==> config.mk <==
export PLATFORM = asap7
export DESIGN_NAME = xbar_pipelined
export DESIGN_NICKNAME = d
export VERILOG_FILES = /design/src/rtl/xbar_pipelined.sv
export SDC_FILE = /design/constraint.sdc
export NUM_CORES = 1
export LEC_CHECK = 0
export BUFFER_PORTS_ARGS = -buffer_cell BUFx4_ASAP7_75t_R
export CAP_MARGIN = 20
export CORE_MARGIN = 2
export CORE_UTILIZATION = 35
export CORNER = TC
export CTS_BUF_LIST = BUFx2_ASAP7_75t_R BUFx4_ASAP7_75t_R BUFx8_ASAP7_75t_R
export DETAILED_ROUTE_END_ITERATION = 12
export PLACE_DENSITY = 0.6
export REMOVE_ABC_BUFFERS = 1
export SLEW_MARGIN = 30
export SYNTH_ARGS = -nofsm -noshare
export SYNTH_HDL_FRONTEND = slang
export SYNTH_SLANG_ARGS = --single-unit
==> constraint.sdc <==
# times in ps, capacitances in fF
create_clock -name clk -period 297 [get_ports clk]
set_input_delay 14.85 -clock clk [delete_from_list [all_inputs] [get_ports clk]]
set_output_delay 14.85 -clock clk [all_outputs]
set_load 1 [all_outputs]
==> src/rtl/xbar_pipelined.sv <==
// Pipelined N x N flit crossbar: per-output grant resolution, then a registered main + skid stage per output.
// Optional per-output handshake counters (flit_cnt_o) are built when XBAR_FLIT_CNT_EN is defined.

module xbar_out_lane #(
  parameter int FLIT_W = 32
) (
  input  logic              clk,
  input  logic              rst_n,
  input  logic              xfer_i,
  input  logic [FLIT_W-1:0] flit_i,
  input  logic              ready_i,
  output logic [FLIT_W-1:0] data_o,
  output logic              valid_o,
  output logic              can_acc_o
`ifdef XBAR_FLIT_CNT_EN
  ,
  output logic [15:0]       cnt_o
`endif
);
  logic [FLIT_W-1:0] main_q, main_d, skid_q, skid_d;
  logic              main_v_q, main_v_d, skid_v_q, skid_v_d;
  logic              main_free;

  // The skid absorbs the one flit that can arrive while main is stalled,
  // so upstream ready never looks at downstream ready.
  assign can_acc_o = !skid_v_q;
  assign main_free = !main_v_q || ready_i;

  always_comb begin
    main_d   = main_q;
    main_v_d = main_v_q;
    skid_d   = skid_q;
    skid_v_d = skid_v_q;
    if (main_free) begin
      if (skid_v_q) begin
        main_d   = skid_q;
        main_v_d = 1'b1;
        skid_v_d = xfer_i;
        if (xfer_i) skid_d = flit_i;
      end else begin
        main_v_d = xfer_i;
        if (xfer_i) main_d = flit_i;
      end
    end else if (xfer_i) begin
      skid_d   = flit_i;
      skid_v_d = 1'b1;
    end
  end

  always_ff @(posedge clk or negedge rst_n) begin
    if (!rst_n) begin
      main_q   <= '0;
      main_v_q <= 1'b0;
      skid_q   <= '0;
      skid_v_q <= 1'b0;
    end else begin
      main_q   <= main_d;
      main_v_q <= main_v_d;
      skid_q   <= skid_d;
      skid_v_q <= skid_v_d;
    end
  end

  assign data_o  = main_q;
  assign valid_o = main_v_q;

`ifdef XBAR_FLIT_CNT_EN
  logic [15:0] cnt_q, cnt_d;

  always_comb begin
    cnt_d = cnt_q;
    if (main_v_q && ready_i && cnt_q != 16'hFFFF) cnt_d = cnt_q + 16'd1;
  end

  always_ff @(posedge clk or negedge rst_n) begin
    if (!rst_n) cnt_q <= '0;
    else        cnt_q <= cnt_d;
  end

  assign cnt_o = cnt_q;
`endif
endmodule

module xbar_pipelined #(
  parameter int PORT_NUM = 5,
  parameter int FLIT_W   = 32,
  parameter int SEL_W    = $clog2(PORT_NUM)
) (
  input  logic                       clk,
  input  logic                       rst_n,
  input  logic [PORT_NUM*FLIT_W-1:0] data_i,
  input  logic [PORT_NUM-1:0]        valid_i,
  output logic [PORT_NUM-1:0]        ready_o,
  input  logic [PORT_NUM*SEL_W-1:0]  sel_i,
  input  logic [PORT_NUM-1:0]        sel_valid_i,
  output logic [PORT_NUM*FLIT_W-1:0] data_o,
  output logic [PORT_NUM-1:0]        valid_o,
  input  logic [PORT_NUM-1:0]        ready_i,
  output logic                       conflict_o,
  output logic                       sel_err_o
`ifdef XBAR_FLIT_CNT_EN
  ,
  output logic [PORT_NUM*16-1:0]     flit_cnt_o
`endif
);
  localparam logic [SEL_W:0] PN = PORT_NUM[SEL_W:0];

  logic [PORT_NUM-1:0][FLIT_W-1:0] din, in_d;
  logic [PORT_NUM-1:0][SEL_W-1:0]  sel;
  logic [PORT_NUM-1:0]             eff, win, in_v, xfer, can_acc, bad;
  logic [PORT_NUM-1:0]             rdy;
  logic                            conflict_q, conflict_d, sel_err_q, sel_err_d;

  always_comb begin
    for (int i = 0; i < PORT_NUM; i++) begin
      din[i] = data_i[i*FLIT_W +: FLIT_W];
      sel[i] = sel_i[i*SEL_W +: SEL_W];
    end
  end

  // Lowest-indexed output keeps a contested input; higher ones are masked.
  always_comb begin
    for (int o = 0; o < PORT_NUM; o++) begin
      bad[o] = sel_valid_i[o] && !({1'b0, sel[o]} < PN);
      eff[o] = sel_valid_i[o] && ({1'b0, sel[o]} < PN);
    end
    for (int o = 0; o < PORT_NUM; o++) begin
      win[o] = eff[o];
      for (int p = 0; p < o; p++)
        if (eff[p] && sel[p] == sel[o]) win[o] = 1'b0;
    end
  end

  always_comb begin
    rdy = '0;
    for (int o = 0; o < PORT_NUM; o++) begin
      in_d[o] = '0;
      in_v[o] = 1'b0;
      for (int i = 0; i < PORT_NUM; i++) begin
        if (sel[o] == SEL_W'(i)) begin
          in_d[o] = din[i];
          in_v[o] = valid_i[i];
          if (win[o] && can_acc[o]) rdy[i] = 1'b1;
        end
      end
      xfer[o] = win[o] && in_v[o] && can_acc[o];
    end
  end

  assign ready_o    = rdy;
  assign conflict_d = |(eff & ~win);
  assign sel_err_d  = |bad;

  always_ff @(posedge clk or negedge rst_n) begin
    if (!rst_n) begin
      conflict_q <= 1'b0;
      sel_err_q  <= 1'b0;
    end else begin
      conflict_q <= conflict_d;
      sel_err_q  <= sel_err_d;
    end
  end

  assign conflict_o = conflict_q;
  assign sel_err_o  = sel_err_q;

  for (genvar o = 0; o < PORT_NUM; o++) begin : g_lane
    xbar_out_lane #(.FLIT_W(FLIT_W)) u_lane (
      .clk      (clk),
      .rst_n    (rst_n),
      .xfer_i   (xfer[o]),
      .flit_i   (in_d[o]),
      .ready_i  (ready_i[o]),
      .data_o   (data_o[o*FLIT_W +: FLIT_W]),
      .valid_o  (valid_o[o]),
      .can_acc_o(can_acc[o])
`ifdef XBAR_FLIT_CNT_EN
      ,
      .cnt_o    (flit_cnt_o[o*16 +: 16])
`endif
    );
  end
endmodule

==> flow_metrics.py <==
metrics = {
    "worst_hold_path": {
        "holdCritStartpoint": "data_i[32]",
        "min_path_cells": 5,
        "hold_path_class": "in2reg",
        "hold_end": "g_lane[3].u_lane.skid_q[0]",
    },
    "grt": {
        "grt_usage_pct": 12.2,
        "grt_max_degree": 65,
        "grt_overflow": 0,
        "grt_pass1_vias": 26500,
        "grt_pass1_wl_mm": 18.1,
    },
    "sta": {
        "max_freq_ghz": 2.72,
        "fin_skew_ps": 6.24,
        "setup_viol": 27,
        "fin_crit_ps": 367,
        "relSlewSlack_pct": 36.1,
        "final_hold_viol_count": 0,
        "rsz0062_at_grt": "yes",
        "drv_slew": 0,
        "worst_slew_pin_slew_ps": 205,
        "fin_crit_sh_pct": 124,
        "finalSetupTns_ps": -416,
        "setup_slack_ps": -70.0,
    },
    "synthesis": {
        "synth_ff_type": "DFFASRHQNx1",
        "synth_fa_ha_area_share_pct": 0,
        "yosys-top-cells-count": "DFFASRHQNx1 (332), INVx1 (267), AO21x1 (258), AND2x2 (253), NAND2x1 (243)",
        "synth_cells": 2561,
        "synth_top_area_share_pct": 36.6,
        "ys_ff_latch": 332,
        "ys_warn_count": 1,
        "async_flop_share_pct": 100,
        "yosysMostFrequentCell": "DFFASRHQNx1",
        "yosys.cell_types.count": 42,
        "syn_avg_cell_area_um2": 0.134,
        "netlist_area_um2": 344,
        "synth_top_area_cell": "DFFASRHQNx1",
        "synthXorXnorAreaFrac_pct": 1.41,
        "synth_comb_area_leader": "compound AO/OA/AOI/OAI gates",
        "synthTopCellsByArea": "DFFASRHQNx1 (37%), AO21x1 (6.6%), AND2x2 (6.4%)",
        "synth-simple-area-share_pct": 16.6,
        "synth-compound-area-share_pct": 36.4,
        "ys_seq_area_share_pct": 36.6,
    },
    "setup_path": {
        "start_kind": "register",
        "worstSetupEndpointType": "primary output",
        "crit_arrival_ps": 352,
        "crit_fanout": 5,
        "crit_type": "reg2out",
        "max_stage_delay_ps": 65,
        "required_ps": 282,
        "path_buf_inv": 3,
        "r2r_end": "g_lane[1].u_lane.data_o[17]",
        "crit_chain": "INVx2, OR3x1, NOR2x2, BUFx6f, AO32x1, AO221x1, AO21x1, BUFx4f",
        "reg2reg_depth": 9,
        "reg2reg_from": "g_lane[1].u_lane.skid_v_q",
        "r2r_slack_ps": -9,
        "cp_slowest_cell": "DFFASRHQNx1",
        "cp_top_family": "compound AO/OA/AOI/OAI gates",
    },
    "cells_and_area": {
        "area_growth_pct": 28.1,
        "nFillCells": 5129,
        "post-route-util_pct": 45.3,
        "drive_gt1_share_pct": 44.0,
        "regArea_um2": 126,
        "nNetsFinal": 3731,
        "diodes": 0,
        "multi_input_area_um2": 187,
    },
    "clocking": {
        "ctsLongestPathBuffers": 3,
        "h-tree-depth": 2,
        "clock-sinks": 332,
        "cts_buffers": 43,
        "clockRootBuffer": "BUFx8",
        "path_clk_slew_ps": 16,
        "insertion_delay_ps": 92,
        "cts_tree": "built",
    },
    "placement": {
        "hpwl_mm": 9.94,
        "portBuffers": 363,
        "gp_congestion": 0.646,
        "pre_cts_slack_ps": -59.8,
    },
    "status": {
        "violations": "setup timing",
        "status": "finished with violations",
    },
    "die": {
        "pin_count": 364,
        "die_w_um": 35.3,
        "core_region_area_um2": 971,
        "die_y_um": 35.3,
        "dieArea_mm2": 0.00125,
        "initial_core_util_pct": 35.4,
        "row_count": 115,
    },
    "power_and_ir_drop": {
        "intPower_uw": 3630,
        "powerDensity_mw_per_mm2": 12000,
        "netSwitchingPower_uw": 1660,
        "ir_worst_vdd_mv": 4.33,
        "sw_frac_of_total_pct": 31.5,
        "combinationalPowerShare_pct": 38.7,
        "pwr-share-clk_pct": 22.2,
        "leakage_uw": 0.357,
        "seqPwrFrac_pct": 39.1,
    },
    "detailed_routing": {
        "vias": 31800,
        "dr.first_iter.drc_count": 750,
        "vias_per_cell": 8.26,
        "post_drt_wl_per_cell_um": 3.44,
        "drtPass1Iterations": 5,
        "drcViolationCount": 0,
        "ant_nets": 0,
        "routed_wirelength_mm": 13.2,
    },
    "run": {
        "drv_cap": 0,
    },
}
[layout make-up]
class | count | share of cell area, %
flip-flops and latches | 332 | 28.6
repair buffers | 838 | 18.5
inverters | 269 | 2.69
clock buffers | 67 | 2.39
clock inverters | 4 | 0.0663
tie cells | 332 | 3.30
multi-input cells | 1723 | 42.5
well taps | 288 | 1.91
[power groups by stage]
stage / sequential [uW] / combinational, uW / clock, uW
after floorplan: 2060 / 1150 / 0
after global placement: 2090 / 1950 / 0
after detailed placement: 2090 / 1960 / 0
after CTS: 2070 / 2040 / 1180
after global routing: 2090 / 2140 / 1230
final: 2070 / 2040 / 1180
[logic make-up (layout without fill, tap and decap cells)]
group | after synthesis | after routing
other | 1 | 332
and+or+nand+nor | 644 | 644
DFF | 332 | 332
xor gates and xnor gates | 30 | 30
AOI/OAI and AO/OA | 1049 | 1049
buffers and inverters | 505 | 1178
[state kept, by name, indices dropped and copies added (netlist names)]
register,flops
g_lane.u_lane.skid_v_q,5
sel_err_o,1
g_lane.u_lane.valid_o,5
g_lane.u_lane.data_o,160
g_lane.u_lane.skid_q,160
conflict_o,1
[through the flow]
step	hold WS, ps	cell area [um2]	cells	power, uW
finish	3.78	440	3853	5290
global route	0.332	440	3853	5460
CTS	0.0819	437	3838	5290
detailed placement	20.5	412	3562	4050
global placement	22.1	412	3562	4040
floorplan	-6.31	339	2656	3220
[repair_timing]
item,in CTS,in global routing
pin swaps,4,36
hold buffers,204,1
gates resized for setup,7,29
setup buffers,1,6
endpoints found under the hold margin,425,1
setup endpoints to repair,23,51
cloned,0,8
[per-layer routing]
layer	vias up	GRT usage, %	wire, um
M1	10800	-	-
M2	17700	27.1	4370
M3	2929	22.6	5900
M4	430	6.09	2190
M5	22	4.06	741
M6	6	0	8
M7	-	0.206	25
[worst min-delay path: cells and delay by family]
kind                   cells  cell delay [ps]
AO/OA/AOI/OAI              3               46
AND/OR/NAND/NOR            1               21
buffers and inverters      1               26
[worst max path at each step]
stage | cells past startpoint | to | start | slack (ps)
2_1_floorplan | 6 | g_lane[1].u_lane.data_o[20] | g_lane[1].u_lane.skid_v_q | -364
3_3_place_gp | 9 | g_lane[4].u_lane.skid_q[26] | sel_i[13] | -54
3_5_place_dp | 8 | g_lane[1].u_lane.data_o[20] | sel_i[4] | -60
4_1_cts | 8 | ready_o[4] | g_lane[1].u_lane.skid_v_q | -73
5_1_grt | 8 | ready_o[4] | g_lane[1].u_lane.skid_v_q | -79
6_report | 8 | ready_o[4] | g_lane[1].u_lane.skid_v_q | -70
[cell usage in the layout (no fill, tap or decap), types with 7 or more instances in the layout]
cell type	Yosys	final
BUFx2	204	217
BUFx12f	3	7
TIEHIx1	1	332
INVx2	2	7
BUFx8	0	55
OR3x1	14	14
AO22x1	114	114
XOR2x2	15	15
AOI211x1	33	33
AO21x2	15	16
BUFx4	0	357
OA211x2	61	61
OR5x1	7	7
BUFx6f	10	75
XNOR2x2	12	12
INVx1	267	264
AO32x1	70	70
OA21x2	178	178
AO221x1	20	20
NAND2x1	243	243
OAI21x1	8	8
OR2x2	26	26
AOI221x1	30	30
AO222x2	63	63
DFFASRHQNx1	332	332
BUFx3	16	185
AOI22x1	37	37
AND2x2	253	253
AO21x1	258	257
OA222x2	24	24
AND3x1	76	76
AOI21x1	133	133
BUFx4f	3	7
NOR2x1	13	13
Note: power is estimated with default switching activity, not from simulation.
